[config.mk]
export PLATFORM = asap7
export DESIGN_NAME = uart_rx_fifo_flat
export DESIGN_NICKNAME = d
export VERILOG_FILES = /design/src/rtl/uart_rx_fifo_if.sv /design/src/rtl/uart_rx_fifo.sv /design/src/flat_wrapper.sv
export SDC_FILE = /design/constraint.sdc
export NUM_CORES = 1
export LEC_CHECK = 0
export ABC_AREA = 1
export BUFFER_PORTS_ARGS = -buffer_cell BUFx2_ASAP7_75t_R
export CAP_MARGIN = 20
export CORE_ASPECT_RATIO = 1.75
export CORE_UTILIZATION = 38
export CORNER = TC
export DETAILED_ROUTE_END_ITERATION = 12
export PLACE_DENSITY = 0.61
export RECOVER_POWER = 50
export SYNTH_ARGS = -nofsm -noshare
export SYNTH_HDL_FRONTEND = slang
export SYNTH_SLANG_ARGS = --single-unit
[constraint.sdc]
# times in ps, capacitances in fF
create_clock -name clk -period 510 [get_ports clk]
set_input_delay 25.5 -clock clk [delete_from_list [all_inputs] [get_ports clk]]
set_output_delay 25.5 -clock clk [all_outputs]
set_load 1 [all_outputs]
[src/rtl/uart_rx_fifo_if.sv]
// Bundle of the buart-facing ingest handshake and the CPU-facing pop/status port.
// master drives the byte source and pop/flush strobes; slave is the buffer itself.
interface uart_rx_fifo_if #(
    parameter int DEPTH_LOG2 = 4,
    parameter int DATA_WIDTH = 8
);
    logic                  uart_valid;
    logic [DATA_WIDTH-1:0] uart_data;
    logic                  uart_rd;
    logic                  cpu_rd;
    logic                  cpu_clr;
    logic [DATA_WIDTH-1:0] rdata;
    logic                  empty;
    logic                  full;
    logic [DEPTH_LOG2:0]   count;
    logic                  overflow;

    modport master (
        output uart_valid, uart_data, cpu_rd, cpu_clr,
        input  uart_rd, rdata, empty, full, count, overflow
    );

    modport slave (
        input  uart_valid, uart_data, cpu_rd, cpu_clr,
        output uart_rd, rdata, empty, full, count, overflow
    );
endinterface

[src/rtl/uart_rx_fifo.sv]
// Receive byte buffer: ingests buart bytes via a 3-cycle IDLE/ACK/SETTLE handshake, pops into a registered rdata.
// Pop data appears the cycle after cpu_rd; bytes arriving while full are acknowledged, dropped and flagged in overflow.
module uart_rx_fifo #(
    parameter int DEPTH_LOG2 = 4,
    parameter int DATA_WIDTH = 8
) (
    input  logic           clk,
    input  logic           resetq,
    uart_rx_fifo_if.slave  bus
);
    localparam int DEPTH = 1 << DEPTH_LOG2;
    localparam logic [DEPTH_LOG2:0] LP_FULL = (DEPTH_LOG2 + 1)'(DEPTH);

    typedef enum logic [1:0] {
        ST_IDLE,
        ST_ACK,
        ST_SETTLE
    } state_t;

    state_t                r_state;
    state_t                w_state_nxt;
    logic [DATA_WIDTH-1:0] r_mem [DEPTH];
    logic [DEPTH_LOG2-1:0] r_wptr;
    logic [DEPTH_LOG2-1:0] r_rptr;
    logic [DEPTH_LOG2:0]   r_count;
    logic                  r_overflow;
    logic [DATA_WIDTH-1:0] r_rdata;

    logic w_empty;
    logic w_full;
    logic w_pop;
    logic w_take;
    logic w_push;
    logic w_drop;

    assign w_empty = (r_count == '0);
    assign w_full  = (r_count == LP_FULL);
    // Flush wins over everything, so it masks both pop and ingest.
    assign w_pop   = bus.cpu_rd && !w_empty && !bus.cpu_clr;
    assign w_take  = (r_state == ST_IDLE) && bus.uart_valid && !bus.cpu_clr;
    assign w_push  = w_take && (!w_full || w_pop);
    assign w_drop  = w_take && w_full && !w_pop;

    always_ff @(posedge clk or negedge resetq) begin
        if (!resetq) begin
            r_state <= ST_IDLE;
        end else begin
            r_state <= w_state_nxt;
        end
    end

    always_comb begin
        w_state_nxt = r_state;
        if (bus.cpu_clr) begin
            w_state_nxt = ST_IDLE;
        end else begin
            case (r_state)
                ST_IDLE:   if (bus.uart_valid) w_state_nxt = ST_ACK;
                ST_ACK:    w_state_nxt = ST_SETTLE;
                ST_SETTLE: w_state_nxt = ST_IDLE;
                default:   w_state_nxt = ST_IDLE;
            endcase
        end
    end

    // Storage has no reset so it maps onto distributed/block RAM.
    always_ff @(posedge clk) begin
        if (w_push) begin
            r_mem[r_wptr] <= bus.uart_data;
        end
    end

    always_ff @(posedge clk or negedge resetq) begin
        if (!resetq) begin
            r_wptr     <= '0;
            r_rptr     <= '0;
            r_count    <= '0;
            r_overflow <= 1'b0;
            r_rdata    <= '0;
        end else if (bus.cpu_clr) begin
            r_wptr     <= '0;
            r_rptr     <= '0;
            r_count    <= '0;
            r_overflow <= 1'b0;
        end else begin
            if (w_push) begin
                r_wptr <= r_wptr + 1'b1;
            end
            if (w_drop) begin
                r_overflow <= 1'b1;
            end
            if (bus.cpu_rd) begin
                if (w_pop) begin
                    r_rdata <= r_mem[r_rptr];
                    r_rptr  <= r_rptr + 1'b1;
                end else begin
                    r_rdata <= '0;
                end
            end
            case ({w_push, w_pop})
                2'b10:   r_count <= r_count + 1'b1;
                2'b01:   r_count <= r_count - 1'b1;
                default: r_count <= r_count;
            endcase
        end
    end

    assign bus.uart_rd  = (r_state == ST_ACK);
    assign bus.rdata    = r_rdata;
    assign bus.empty    = w_empty;
    assign bus.full     = w_full;
    assign bus.count    = r_count;
    assign bus.overflow = r_overflow;
endmodule
[src/flat_wrapper.sv]
// flat-port wrapper written by rule: the top's interface ports become plain ports
module uart_rx_fifo_flat 
#(
    parameter int DEPTH_LOG2 = 4,
    parameter int DATA_WIDTH = 8
)
  (clk, resetq, bus_uart_valid, bus_uart_data, bus_cpu_rd, bus_cpu_clr, bus_uart_rd, bus_rdata, bus_empty, bus_full, bus_count, bus_overflow);
  uart_rx_fifo_if #(.DEPTH_LOG2(DEPTH_LOG2), .DATA_WIDTH(DATA_WIDTH)) bus_i ();
  input  logic clk;
  input  logic resetq;
  input wire logic [$bits(bus_i.uart_valid)-1:0] bus_uart_valid;
  input wire logic [$bits(bus_i.uart_data)-1:0] bus_uart_data;
  input wire logic [$bits(bus_i.cpu_rd)-1:0] bus_cpu_rd;
  input wire logic [$bits(bus_i.cpu_clr)-1:0] bus_cpu_clr;
  output wire logic [$bits(bus_i.uart_rd)-1:0] bus_uart_rd;
  output wire logic [$bits(bus_i.rdata)-1:0] bus_rdata;
  output wire logic [$bits(bus_i.empty)-1:0] bus_empty;
  output wire logic [$bits(bus_i.full)-1:0] bus_full;
  output wire logic [$bits(bus_i.count)-1:0] bus_count;
  output wire logic [$bits(bus_i.overflow)-1:0] bus_overflow;
  assign bus_i.uart_valid = bus_uart_valid;
  assign bus_i.uart_data = bus_uart_data;
  assign bus_i.cpu_rd = bus_cpu_rd;
  assign bus_i.cpu_clr = bus_cpu_clr;
  assign bus_uart_rd = bus_i.uart_rd;
  assign bus_rdata = bus_i.rdata;
  assign bus_empty = bus_i.empty;
  assign bus_full = bus_i.full;
  assign bus_count = bus_i.count;
  assign bus_overflow = bus_i.overflow;
  uart_rx_fifo #(.DEPTH_LOG2(DEPTH_LOG2), .DATA_WIDTH(DATA_WIDTH)) u_core (.clk(clk), .resetq(resetq), .bus(bus_i));
endmodule
# Word level (Yosys, flattened, before mapping)
# Memories as Yosys holds them, arrays and structs flattened.
# Index checks and enable logic that the tools add are counted.
[word_totals] out_inout_bits=17 memories=1 word_cells=53 ramBits=128 inputBits=13 ff_bits=24
[mem_list] name="u_core.r_mem" depth=16 word_bits=8 read_ports=1 rd_ports_with_merged_regs=0 write_ports=1 line_no="uart_rx_fifo.sv:22" rtl="logic [DATA_WIDTH-1:0] r_mem [DEPTH];"
[classes] add_sub_neg=4 reduce_logical=21 muxes=15 bitwise=1 eq_ne=5
[op_table] cell="two-way mux 4 bit" count=5
[op_table] cell="one-hot mux 5 bit (2 select lines)" count=1
[op_table] cell="adder 4 x 1 -> 4 bit, second input constant" count=2
[op_table] cell="two-way mux 8 bit" count=1
[op_table] cell="nonzero test 2 bit" count=4
[op_table] cell="logical AND 1 bit" count=7
[op_table] cell="adder 5 x 1 -> 5 bit, second input constant" count=1
[op_table] cell="== test 5 bit, second input constant" count=1
[op_table] cell="logical NOT 5 bit" count=1
[op_table] cell="two-way mux 5 bit" count=1
[op_table] cell="subtractor 5 x 1 -> 5 bit, second input constant" count=1
[op_table] cell="== test 2 x 1 -> 1 bit, second input constant" count=2
[op_table] cell="logical NOT 1 bit" count=4
[op_table] cell="two-way mux 1 bit" count=4
[op_table] cell="two-way mux 2 bit" count=2
[op_table] cell="one-hot mux 2 bit (2 select lines)" count=1
[op_table] cell="AND reduction 2 bit" count=2
[op_table] cell="!= test 3 bit, second input constant" count=1
[op_table] cell="nonzero test 3 bit" count=1
[op_table] cell="== test 2 bit, second input constant" count=1
[op_table] cell="logical NOT 2 bit" count=1
[op_table] cell="logical OR 1 bit" count=1
[op_table] cell="inverter 1 bit" count=1

# Depth between registers and ports, before layout
# Gate-level depths: netlist (run 1).
[depth] depth_word=9 mapped_depth=12 mapped_depth_nobuf=11

# Least setup slack after synthesis (run 1)
# Ideal clock, no wire load.
[synth_timing] path_type="reg-to-reg" from="register u_core.r_count[3], in the netlist u_core.bus.count[3]" to="register u_core.r_count[3], in the netlist u_core.bus.count[3]" arrival_time_ps=359.9 stages_incl_launch_ff=12 n_path_buf=0 slack_ps=124.1 setup_time_ps=26.0 t_required_ps=484.0 synth_period_minus_slack_ps=385.9 cell_sequence="DFFASRHQNx1 -> NAND2x2 -> NOR2x2 -> AOI21x1 -> NAND2x2 -> INVx2 -> FAx1 -> INVx1 -> FAx1 -> XOR2x2 -> XOR2x2 -> OAI22x1"
[synth_via] elab_chain_len=9 word_cells_on_any_way=15 classes_between="add/sub (2); eq/ne (3); mux (2); reduce/logical (8)"
[synth_lines] item="from (decl)" line_no="uart_rx_fifo.sv:25" rtl="logic [DEPTH_LOG2:0] r_count;"
[synth_lines] item="from (signal assigned)" line_no="uart_rx_fifo.sv:101" rtl="2'b10: r_count <= r_count + 1'b1;"
[synth_lines] item="from (signal assigned)" line_no="uart_rx_fifo.sv:102" rtl="2'b01: r_count <= r_count - 1'b1;"
[synth_lines] item="from (signal assigned)" line_no="uart_rx_fifo.sv:103" rtl="default: r_count <= r_count;"
[synth_lines] item="logical NOT 5 bit" line_no="uart_rx_fifo.sv:36" rtl="assign w_empty = (r_count == '0);"
[synth_lines] item="logical NOT 1 bit" line_no="uart_rx_fifo.sv:39" rtl="assign w_pop = bus.cpu_rd && !w_empty && !bus.cpu_clr;"
[synth_lines] item="logical AND 1 bit (2 in series)" line_no="uart_rx_fifo.sv:39"
[synth_lines] item="logical OR 1 bit" line_no="uart_rx_fifo.sv:41" rtl="assign w_push = w_take && (!w_full || w_pop);"
[synth_lines] item="logical AND 1 bit" line_no="uart_rx_fifo.sv:41"
[synth_lines] item="== test 2 x 1 -> 1 bit / == test 2 bit (equally long branches)" line_no="uart_rx_fifo.sv:100" rtl="case ({w_push, w_pop})"
[synth_lines] item="one-hot mux 5 bit (2 select lines)" line_no="uart_rx_fifo.sv:100"
[synth_lines] item="two-way mux 5 bit" line_no="uart_rx_fifo.sv:80" rtl="end else if (bus.cpu_clr) begin"
# Several ways; a longest one is shown, not always the timed one.
# A chain may end at the register's enable or synchronous reset.

# Worst setup path in the final report (run 1)
[layout_timing] from="register u_core.r_rptr[0]" to="register u_core.r_rdata[0], in the netlist u_core.bus.rdata[0]"
[layout_via] elab_chain_len=2
[layout_lines] item="from (decl)" line_no="uart_rx_fifo.sv:24" rtl="logic [DEPTH_LOG2-1:0] r_rptr;"
[layout_lines] item="from (signal assigned)" line_no="uart_rx_fifo.sv:95" rtl="r_rptr <= r_rptr + 1'b1;"
[layout_lines] item="memory read (16 x 8 bit)"
[layout_lines] item="two-way mux 8 bit" line_no="uart_rx_fifo.sv:93" rtl="if (w_pop) begin"
[layout_lines] item="to (signal assigned)" line_no="uart_rx_fifo.sv:94" rtl="r_rdata <= r_mem[r_rptr];"
[layout_lines] item="to (decl)" line_no="uart_rx_fifo.sv:27" rtl="logic [DATA_WIDTH-1:0] r_rdata;"
# No other way between the ends.

==> results of run 1 <==
synth_stat cells (all sizes together), types with 5 or more instances:
cell type and count:
OR3 26, AND2 5, OAI22 5, NAND2 96
BUF 67, NAND3 10, OA21 77, INV 39
AO21 41, DFFASRHQN 24, DFFHQN 128, OAI21 48
NOR2 115, AOI21 106
state kept, by name, summed over array words and instances, names as in the netlist:
name / count
u_core.bus.overflow: 1
u_core.r_state: 2
u_core.r_wptr: 4
u_core.bus.count: 5
u_core.bus.rdata: 8
u_core.r_mem: 128
u_core.r_rptr: 4
through the flow:
step / worst slack (ps) / power, uW / hold slack (ps) / instance area [um^2]
final: 79.9 / 1230 / 0.848 / 122
after global routing: 69.4 / 1270 / 0.650 / 122
after CTS: 122 / 1240 / 0.0889 / 123
after detailed placement: 116 / 807 / 47.6 / 115
after global placement: 121 / 808 / 47.5 / 115
after floorplan: 124 / 747 / 4.34 / 114
layer usage:
layer  GRT usage  part of all wire  vias to the layer above
M2         0.161              0.38                     3873
M1             -                 -                     2675
M7             0                 0                        -
M5        0.0188             0.014                        0
M3         0.173              0.56                      177
M6             0                 0                        0
M4        0.0177             0.042                       27
worst paths after layout:
check                                                   start                               to  slack, ps  cells past startpoint
worst max-delay path             u_core.r_rptr[0]$_DFFE_PN0P_  u_core.bus.rdata[0]$_DFFE_PN0P_         80                      9
min in group asynchronous                              resetq  u_core.bus.count[4]$_DFFE_PN0P_         13                      4
worst max register to register   u_core.r_rptr[0]$_DFFE_PN0P_  u_core.bus.rdata[0]$_DFFE_PN0P_         80                      9
worst min-delay path                         bus_uart_data[3]     u_core.r_mem[0][3]$_DFFE_PP_        0.8                      3
max in group asynchronous                              resetq     u_core.r_rptr[2]$_DFFE_PN0P_        465                      4
worst min register to register  u_core.r_mem[12][4]$_DFFE_PP_    u_core.r_mem[12][4]$_DFFE_PP_         52                      1
logic make-up (layout without fill, tap and decap cells):
logic type,count (synthesis),after routing,share of synthesized area
compound gates,285,285,0.278
xor+xnor,3,3,0.00427
fa+ha+maj,2,2,0.00362
buf+inv,106,120,0.0791
flops,152,152,0.412
other cells,1,24,0.000388
simple gates,256,256,0.222
placed cells by master (no fill, tap or decap), drive strengths merged, types with 26 or more instances in the layout:
master and instances:
DFFHQN 128, NOR2 115, AOI21 106, NAND2 96
OA21 77, BUF 77, OAI21 48, INV 43
AO21 41, OR3 26
critical path: stages, from the launching register on:
cell and delay (ps):
DFFASRHQNx1 64, BUFx6f 41, INVx1 91, BUFx10 63, NOR2x1 17, OA21x2 26, OAI21x1 11, NAND2x1 27
OAI21x1 15, OAI21x1 16
power groups by stage:
stage	Clock, uW	Combinational, uW	Sequential [uW]
final	440	343	450
after detailed placement	0	348	459
after global placement	0	349	459
after CTS	444	350	451
after floorplan	0	293	453
after global routing	456	363	452
layout make-up:
| type | instances | area (um^2) | area share |
|---|---|---|---|
| Tap cell | 168 | 4.90 | 0.0402 |
| Tie cell | 24 | 1.05 | 0.00861 |
| Inverter | 39 | 1.81 | 0.0148 |
| Timing Repair Buffer | 49 | 3.89 | 0.0319 |
| Clock buffer | 28 | 7.01 | 0.0575 |
| Sequential cell | 152 | 46.4 | 0.381 |
| Multi-Input combinational cell | 546 | 56.5 | 0.464 |
| Clock inverter | 4 | 0.292 | 0.00239 |
what timing repair did:
item / 4_1_cts / 5_1_grt
endpoints found under the setup margin: 0 / 0
hold endpoints to repair: 34 / 0
hold buffers: 8 / 0
==> results.tsv, run 1 <==
stage	metric	value	unit
status	status	finished clean	
clock_network	cts.sinks	152	
sta	fmax	2.32	GHz
clock_network	htreeDepth	4	
synth	netlist_top_cells_area	DFFHQNx1 (33%), AOI21x1 (11%), NOR2x1 (8.1%), DFFASRHQNx1 (8.1%), NAND2x1 (7.1%)	
synth	synth.ff_latch_count	152	
die	coreArea	294	um^2
drt	wirelength_m2	859	um
clock_network	cts_setup_buffers	0	
clock_network	clockBufferDepth	2	
drt	post-route-drc-count	0	
sta	maxSlewViolCount	0	
synth	netlist_instances	805	
synth	ys_async_sr_fraction	0.158	
drt	vias	6752	
setup_path	endpoint_kind	flip-flop	
synth	synth_area	113	um^2
sta	fin_crit_sh	0.843	
placed_design	dpl.hpwl	1560	um
sta	period_needed	430	ps
clock_network	cts_tree	done	
clock_network	insertion_delay	80	ps
setup_path	crit_path_start_kind	flip-flop	
setup_path	crit_type	reg2reg	
clock_network	cts_buffers	17	
die	initial_utilization	0.383	
cells_and_area	nets	844	
cells_and_area	fill_cells	1473	
global_route	grt_use_total	0.0770	
clock_network	root_buffer	BUFx8	
pwr	cell_internal_pwr	842	uW
drt	wl_m4	95	um
drt	totalWireLength	2240	um
pwr	sequentialPowerShare	0.365	
synth	ys_types	34	
synth	synth_flop_cell	DFFHQNx1	
drt	wl_per_cell	2.22	um
cells_and_area	instances_no_fill	1010	
cells_and_area	area_growth	8.20	%
die	dieArea	372	um^2
pwr	p_leak	0.111	uW
cells_and_area	drive_gt1_frac	0.226	
cells_and_area	n_antenna_cell	0	
clock_network	ctsResizeCount	0	
global_route	grt_max_degree	48	
global_route	grt_pass1_vias	6307	
sta	skew	6.57	ps
setup_path	cp_max_fo	47	
setup_path	cp.required	570	ps
synth	yosysWarnings	1	
pwr	power_switching	390	uW
die	num_rows	84	
sta	tightest_slew	205	ps
pwr	sw_frac_of_total	0.316	
sta	fin_tns_setup	0	ps
sta	relSlewSlack	0.358	
sta	finalHoldViolations	0	
drt	drtIter0Drc	139	
synth	ys_seq_area_frac	0.412	
worst_hold_path	hp-class	in2reg	
job	maxCapViolations	0	
global_route	grt-ovfl-total	0	
drt	routed_via_density	6.69	
die	ios	30	
cells_and_area	final_util	0.415	
pwr	ir_worst_vdd	0.00308	V
pwr	p_comb_frac	0.278	
pwr	p_per_area	10100	mW/mm^2
clock_network	path_clk_slew	12	ps
placed_design	port_buffers	29	
sta	rsz0062_at_grt	false	
setup_path	arrival	490	ps
sta	setup_viol	0	
die	die_w	15.0	um
die	die_h	24.8	um
drt	firstDrtPassIters	3	
synth	yosys.area.top_type	DFFHQNx1	
synth	post-synth-top-area-fraction	0.331	
drt	ant_nets	0	
pwr	p_clk_frac	0.357	
placed_design	gp_congestion	0.551	
global_route	grt_first_pass_wirelength	3510	um
drt	dr_wl_m3	1250	um
placed_design	place_inst	970	
synth	syn_avg_cell_area	0.140	um^2
Power figures use the tool's default switching activity.
==> inputs of run 2 (changes only) <==
==> constraint.sdc (replaced) <==
# times in ps, capacitances in fF
create_clock -name clk -period 400 [get_ports clk]
set_input_delay 20 -clock clk [delete_from_list [all_inputs] [get_ports clk]]
set_output_delay 20 -clock clk [all_outputs]
set_load 1 [all_outputs]
==> run 2 against run 1 <==
Combinational power grew 28%. Maximum frequency is 15% higher. Core utilization is 0.65 points higher. Clock skew is 1.1 ps higher. Wire length decreased by 3.1%. Critical path type unchanged. Highest routed layer unchanged.
==> results.tsv, run 2 (synthesis gave the netlist of run 1 again) <==
stage	metric	value	unit	change
setup_path	crit_chain	NAND2x2 -> NOR2x1 -> AOI21x1 -> NAND2x2 -> INVx2 -> FAx1 -> INVx1 -> FAx1 -> XOR2x2 -> XOR2x2 -> OAI22x1		
global_route	grt-ovfl-total	0		unchanged
pwr	sw_frac_of_total	0.316		-0.000380
placed_design	dpl.hpwl	1490	um	-4.7%
setup_path	cpMaxStageDelayCell	DFFASRHQNx1		
sta	fin_tns_setup	0	ps	unchanged
global_route	grt.busiest_layer	M3		
setup_path	setup.worst_path.start	u_core.bus.count[2]$_DFFE_PN0P_		
cells_and_area	area_growth	9.91	%	
worst_hold_path	hold_start	bus_uart_data[7]		
pwr	p_leak	0.113	uW	+1.9%
die	num_rows	84		unchanged
cells_and_area	fin_area	124	um^2	+1.6%
clock_network	insertion_delay	80	ps	about the same
pwr	p_clk_frac	0.355		-0.002
sta	holdWs	5.10	ps	+4.25 ps
drt	wl_per_cell	2.11	um	-4.9%
sta	fin_crit_sh	0.935		+0.0917
pwr	p_comb_frac	0.280		+0.002
setup_path	cp.required	458	ps	-112 ps
pwr	sequentialPowerShare	0.365		about the same
global_route	grt_use_total	0.0744		-0.00257
placed_design	place_area	116	um^2	+0.86%
sta	fmax	2.67	GHz	+15%
cells_and_area	fill_cells	1441		-2.2%
die	die_h	24.8	um	unchanged
cells_and_area	final_util	0.421		+0.00655
global_route	m2_usage	0.156		-0.00530
pwr	ir_worst_vdd	0.00377	V	+22%
cells_and_area	drive_gt1_frac	0.251		+0.0252
drt	drtIter0Drc	108		-22%
sta	period_needed	374	ps	-56.1 ps
worst_hold_path	hp-class	in2reg		
cells_and_area	top_register	u_core.r_mem		
placed_design	port_buffers	29		unchanged
die	initial_utilization	0.383		unchanged
global_route	use_m4	0.0170		-0.000635
setup_path	crit_path_start_kind	flip-flop		
setup_path	endpoint_kind	flip-flop		
setup_path	cpPeakStageDelay	77	ps	-14 ps
drt	firstDrtPassIters	2		-1
status	status	finished clean		
sta	rsz0062_at_grt	false		
sta	setup_viol	0		unchanged
cells_and_area	final_common_cell	DFFHQNx1		
clock_network	cts.sinks	152		unchanged
global_route	grt_first_pass_wirelength	3430	um	-2.2%
clock_network	htreeDepth	4		unchanged
drt	post-route-drc-count	0		unchanged
sta	tightest_slew	206	ps	+0.312 ps
sta	maxSlewViolCount	0		unchanged
global_route	grt_max_degree	47		-2.1%
job	maxCapViolations	0		unchanged
sta	skew	7.72	ps	+1.14 ps
setup_path	rr_startpoint	u_core.bus.count[2]$_DFFE_PN0P_		
clock_network	clockBufferDepth	2		unchanged
clock_network	cts_buffers	17		unchanged
sta	finalHoldViolations	0		unchanged
cells_and_area	nets	863		+2.3%
clock_network	path_clk_slew	12	ps	about the same
clock_network	root_buffer	BUFx8		
die	die_w	15.0	um	unchanged
global_route	grt_use_m3	0.166		-0.00696
setup_path	arrival	432	ps	-58 ps
drt	ant_nets	0		unchanged
cells_and_area	n_antenna_cell	0		unchanged
clock_network	cts_tree	done		
cells_and_area	multi_input_area	57.1	um^2	+1.0%
setup_path	cp_max_fo	5		-89%
die	ios	30		unchanged
drt	routed_via_density	6.69		+0.10%
global_route	grt_pass1_vias	6450		+2.3%
die	coreArea	294	um^2	unchanged
pwr	cell_internal_pwr	1070	uW	+27%
sta	relSlewSlack	0.357		-0.000976
cells_and_area	ff_latch_area	46.4	um^2	unchanged
die	dieArea	372	um^2	unchanged
pwr	p_per_area	12600	mW/mm^2	+25%
pwr	power_switching	495	uW	+27%
cells_and_area	largest_reg_flops	128		unchanged
drt	totalWireLength	2170	um	-3.1%
placed_design	gp_congestion	0.535		-2.9%
drt	vias	6886		+2.0%
pwr	total_power	1570	uW	+27%
cells_and_area	final_cell_mix	DFFHQNx1 (128), AOI21x1 (106), NOR2x1 (105), NAND2x1 (94), OA21x2 (77)		
setup_path	crit_type	reg2reg		
## run 2: cell types whose count changed in the layout (fill, tap and decap cells not counted), sizes merged
cell / change
BUF: +20
INV: -1
## run 2: layer usage
metal | vias to the layer above | wire length [um]
M1 | 2708 | -
M2 | 3954 | 838
M3 | 207 | 1200
M4 | 17 | 103
M5 | 0 | 33
M6 | 0 | 0
M7 | - | 0
## run 2: area by class of cell
type,instances,share of cell area
inverters,39,0.0148
clock inverters,3,0.00200
repair buffers,68,0.0424
clock buffers,29,0.0566
multi-input cells,546,0.461
tie cells,24,0.00848
flip-flops and latches,152,0.375
well taps,168,0.0396
## run 2: through the flow
| stage | std cells | setup slack, ps |
|---|---|---|
| after floorplan | 828 | 14.1 |
| after global placement | 982 | 26.2 |
| after detailed placement | 982 | 23.6 |
| after CTS | 1029 | 28.1 |
| after global routing | 1029 | 11.7 |
| final | 1029 | 26.0 |
## run 2: critical path, delay by kind of cell, from the launching register on
family,cells,cell delay [ps]
AO/OA/AOI/OAI,2,37
XOR/XNOR,2,67
adder cells (fa/ha/maj),2,51
buffers and inverters,2,48
flip-flops,1,77
AND/OR/NAND/NOR,3,73
## run 2: repair_timing
item,in CTS,in global routing
setup buffers,0,0
endpoints found under the hold margin,133,0
resized for setup,0,0
hold buffers,15,0
## run 2: path summary, 6_finish.rpt
kind	end	slack, ps	depth (start not counted)
min reg2reg	u_core.r_mem[12][2]$_DFFE_PP_	52	1
max in group asynchronous	u_core.bus.count[2]$_DFFE_PN0P_	356	4
min in group asynchronous	u_core.r_wptr[3]$_DFFE_PN0P_	9	4
max	u_core.bus.count[3]$_DFFE_PN0P_	26	11
max reg2reg	u_core.bus.count[3]$_DFFE_PN0P_	26	11
min	u_core.r_mem[7][7]$_DFFE_PP_	5	4
## run 2: power by group through the flow
stage / combinational [uW] / clock, uW / sequential (uW)
after floorplan: 374 / 0 / 578
after global placement: 444 / 0 / 584
after detailed placement: 445 / 0 / 585
after CTS: 449 / 562 / 573
after global routing: 464 / 576 / 575
final: 439 / 556 / 572
==> inputs of run 3 (changes only) <==
--- a/config.mk
+++ b/config.mk
@@ -5,7 +5,6 @@
 export SDC_FILE = /design/constraint.sdc
 export NUM_CORES = 1
 export LEC_CHECK = 0
-export ABC_AREA = 1
 export BUFFER_PORTS_ARGS = -buffer_cell BUFx2_ASAP7_75t_R
 export CAP_MARGIN = 20
 export CORE_ASPECT_RATIO = 1.75
==> run 3 against run 2 <==
Sequential cell count stayed put. Synthesized cell count is 1.2% higher. Final area is 2.8% lower. Critical endpoint unchanged. Wire length is 8.8% higher. Critical path type unchanged. Worst hold slack worse by 2.6 ps. Clock skew is 0.15 ps higher. Sequential power is 4.4% lower. Sequential share of layout area is 1.1 points higher.
==> results.tsv, run 3 <==
stage	metric	value	unit	change
sta	holdWs	2.49	ps	-2.60 ps
pwr	p_clk_frac	0.393		+0.038
synth	synth_compound_area_frac	0.272		-0.00679
pwr	p_leak	0.115	uW	+1.5%
pwr	p_per_area	13200	mW/mm^2	+4.6%
drt	totalWireLength	2360	um	+8.8%
pwr	sequentialPowerShare	0.344		-0.021
placed_design	port_buffers	29		unchanged
setup_path	rr_startpoint	u_core.bus.count[3]$_DFFE_PN0P_		
cells_and_area	fill_cells	1368		-5.1%
synth	ys_types	36		+5.9%
synth	post-synth-top-area-fraction	0.347		+0.0156
die	die_h	24.3	um	-2.1%
cells_and_area	ff_latch_area	46.4	um^2	unchanged
pwr	power_switching	456	uW	-8.0%
die	dieArea	357	um^2	-4.0%
die	ios	30		unchanged
global_route	grt_use_total	0.0825		+0.00805
setup_path	rr_endpoint	u_core.bus.count[3]$_DFFE_PN0P_		
clock_network	ctsResizeCount	0		unchanged
synth	ys_seq_area_frac	0.431		+0.0194
sta	skew	7.87	ps	+0.153 ps
cells_and_area	final_cell_mix	NAND2x1 (164), OA21x2 (133), DFFHQNx1 (128), INVx1 (94), OA211x2 (64)		
worst_hold_path	hp-class	in2async		
die	initial_utilization	0.383		about the same
sta	maxSlewViolCount	0		unchanged
synth	yosysWarnings	1		unchanged
setup_path	cpMostUsedCell	FAx1		
synth	synth_area	108	um^2	-4.5%
sta	relSlewSlack	0.527		+0.170
cells_and_area	drive_gt1_frac	0.390		+0.139
synth	netlist_instances	815		+1.2%
drt	post-route-drc-count	0		unchanged
sta	fin_tns_setup	0	ps	unchanged
synth	yosysMostFrequentCell	NAND2x1		
synth	synth_flop_cell	DFFHQNx1		
cells_and_area	area_growth	11.9	%	
die	coreArea	281	um^2	-4.4%
sta	setup_viol	0		unchanged
placed_design	place_ws	34.2	ps	+10.6 ps
synth	synth_commonest_cells	NAND2x1 (160), OA21x2 (133), DFFHQNx1 (128), INVx1 (94), OA211x2 (64)		
setup_path	crit_chain	AND5x1 -> OR3x2 -> NOR2x1 -> FAx1 -> INVx1 -> FAx1 -> XNOR2x2 -> OA21x2 -> OAI22x1		
cells_and_area	n_antenna_cell	0		unchanged
cells_and_area	final_common_cell	NAND2x1		
status	status	finished clean		
synth	yosys.area.top_type	DFFHQNx1		
die	num_rows	82		-2.4%
sta	fin_ws	24.0	ps	-1.95 ps
cells_and_area	nets	873		+1.2%
sta	tightest_slew	152	ps	-54.3 ps
clock_network	root_buffer	BUFx8		
global_route	grt_first_pass_wirelength	3540	um	+3.1%
pwr	sw_frac_of_total	0.286		-0.0299
global_route	grt_max_degree	50		+6.4%
placed_design	dpl.hpwl	1660	um	+11%
sta	rsz0062_at_grt	false		
pwr	ir_worst_vdd	0.00437	V	+16%
setup_path	crit_family	simple AND/OR/NAND/NOR gates		
setup_path	cpPeakStageDelay	83	ps	+7 ps
job	maxCapViolations	0		unchanged
placed_design	place_area	111	um^2	-4.0%
synth	netlist_top_cells_area	DFFHQNx1 (35%), NAND2x1 (13%), OA21x2 (13%), DFFASRHQNx1 (8.5%), OA211x2 (6.9%)		
drt	firstDrtPassIters	4		+2
synth	yosys.area_share.xor_xnor	0.00610		+0.00183
setup_path	rr_worst_depth	9		-2
sta	period_needed	376	ps	+1.95 ps
drt	drtIter0Drc	188		+74%
cells_and_area	largest_reg_flops	128		unchanged
clock_network	cts.sinks	152		unchanged
sta	fin_crit_sh	0.940		+0.00487
synth	syn_avg_cell_area	0.132	um^2	-5.7%
setup_path	r2r_slack	24	ps	-2 ps
setup_path	arrival	437	ps	+5 ps
synth	synth_comb_area_leader	compound AO/OA/AOI/OAI gates		
setup_path	crit_type	reg2reg		
setup_path	cp.required	461	ps	+3 ps
clock_network	insertion_delay	81	ps	about the same
sta	finalHoldViolations	0		unchanged
clock_network	cts_setup_buffers	0		unchanged
drt	wl_per_cell	2.28	um	+8.2%
setup_path	endpoint_kind	flip-flop		
cells_and_area	fin_area	120	um^2	-2.8%
setup_path	crit_buf_inv	1		-1
setup_path	crit_path_start_kind	flip-flop		
synth	synthSimpleGateAreaFrac	0.192		-0.0302
pwr	total_power	1590	uW	+1.6%
pwr	cell_internal_pwr	1140	uW	+6.1%
setup_path	cpMaxStageDelayCell	DFFASRHQNx1		
global_route	grt_pass1_vias	6276		-2.7%
synth	synth.ff_latch_count	152		unchanged
synth	synth_fa_ha_area_frac	0.00379		+0.000171
global_route	grt-ovfl-total	0		unchanged
drt	vias	7136		+3.6%
clock_network	cts_tree	done		
drt	ant_nets	0		unchanged
cells_and_area	multi_input_area	50.5	um^2	-12%
pwr	p_comb_frac	0.264		-0.016
sta	fmax	2.66	GHz	-0.52%
clock_network	clockBufferDepth	2		unchanged
setup_path	cp_max_fo	7		+2
drt	routed_via_density	6.89		+3.0%
clock_network	htreeDepth	4		unchanged
clock_network	path_clk_slew	14	ps	about the same
placed_design	gp_congestion	0.566		+5.9%
synth	ys_async_sr_fraction	0.158		unchanged
cells_and_area	top_register	u_core.r_mem		
clock_network	cts_buffers	17		unchanged
die	die_w	14.7	um	-2.0%
==> run 3: changes by cell type after synthesis, sizes merged, moves of 12 or more <==
cell	delta
AND2	+13
AOI21	-106
INV	+56
NAND2	+73
NOR2	-110
OA21	+56
OA211	+63
OA33	+12
OAI21	-43
OR3	-16
==> run 3: area by class of cell <==
cell class	instances	share of cell area
tie cells	24	0.00872
clock inverters	8	0.00824
flip-flops and latches	152	0.386
well taps	164	0.0397
repair buffers	64	0.0412
multi-input cells	504	0.420
inverters	95	0.0349
clock buffers	24	0.0619
==> run 3: worst max-delay path by stage <==
| stage | cells past startpoint | slack, ps | start | to |
|---|---|---|---|---|
| 2_1_floorplan | 10 | 38 | u_core.bus.count[3]$_DFFE_PN0P_ | u_core.bus.count[3]$_DFFE_PN0P_ |
| 3_3_place_gp | 9 | 39 | u_core.bus.count[3]$_DFFE_PN0P_ | u_core.bus.count[3]$_DFFE_PN0P_ |
| 3_5_place_dp | 9 | 34 | u_core.bus.count[3]$_DFFE_PN0P_ | u_core.bus.count[3]$_DFFE_PN0P_ |
| 4_1_cts | 9 | 36 | u_core.bus.count[3]$_DFFE_PN0P_ | u_core.bus.count[3]$_DFFE_PN0P_ |
| 5_1_grt | 9 | 18 | u_core.bus.count[3]$_DFFE_PN0P_ | u_core.bus.count[3]$_DFFE_PN0P_ |
| 6_report | 9 | 24 | u_core.bus.count[3]$_DFFE_PN0P_ | u_core.bus.count[3]$_DFFE_PN0P_ |
==> run 3: what timing repair did <==
action | in CTS | in global routing
endpoints found under the setup margin | 0 | 0
hold endpoints to repair | 128 | 0
hold buffers | 17 | 0
==> run 3: metrics by stage <==
stage                util  instances
finish              0.428       1035
global route        0.428       1035
CTS                 0.430       1035
detailed placement  0.396        986
global placement    0.396        986
floorplan               -        838
==> run 3: metal layers <==
| layer | track usage | wire [um] | vias up | part of all wire |
|---|---|---|---|---|
| M6 | 0 | 0 | 0 | 0 |
| M3 | 0.198 | 1400 | 251 | 0.59 |
| M4 | 0.0172 | 115 | 35 | 0.049 |
| M1 | - | - | 2788 | - |
| M5 | 0.0189 | 36 | 0 | 0.015 |
| M2 | 0.160 | 810 | 4062 | 0.34 |
| M7 | 0 | 0 | - | 0 |
==> run 3: cells by family (layout without fill, tap and decap cells) <==
kind of cell             count (synthesis)  in the layout
adder cells (fa/ha/maj)                  2              2
AND/OR/NAND/NOR                        224            224
other                                    1             24
buffers and inverters                  158            191
flip-flops                             152            152
AO/OA/AOI/OAI                          274            274
XOR/XNOR                                 4              4
==> run 3: worst register-to-register path: cells and delay by family (launching register included) <==
| kind | cells | stage delay [ps] |
|---|---|---|
| compound gates | 2 | 38 |
| fa+ha+maj | 2 | 64 |
| xor+xnor | 1 | 44 |
| simple gates | 3 | 104 |
| buf+inv | 1 | 23 |
| flops | 1 | 83 |
==> run 3: power groups by stage <==
stage,registers (uW),clock network (uW),logic [uW]
2_1_floorplan,550,0,351
3_5_place_dp,560,0,421
6_report,547,625,420
5_1_grt,549,645,438
3_3_place_gp,560,0,420
4_1_cts,548,630,425
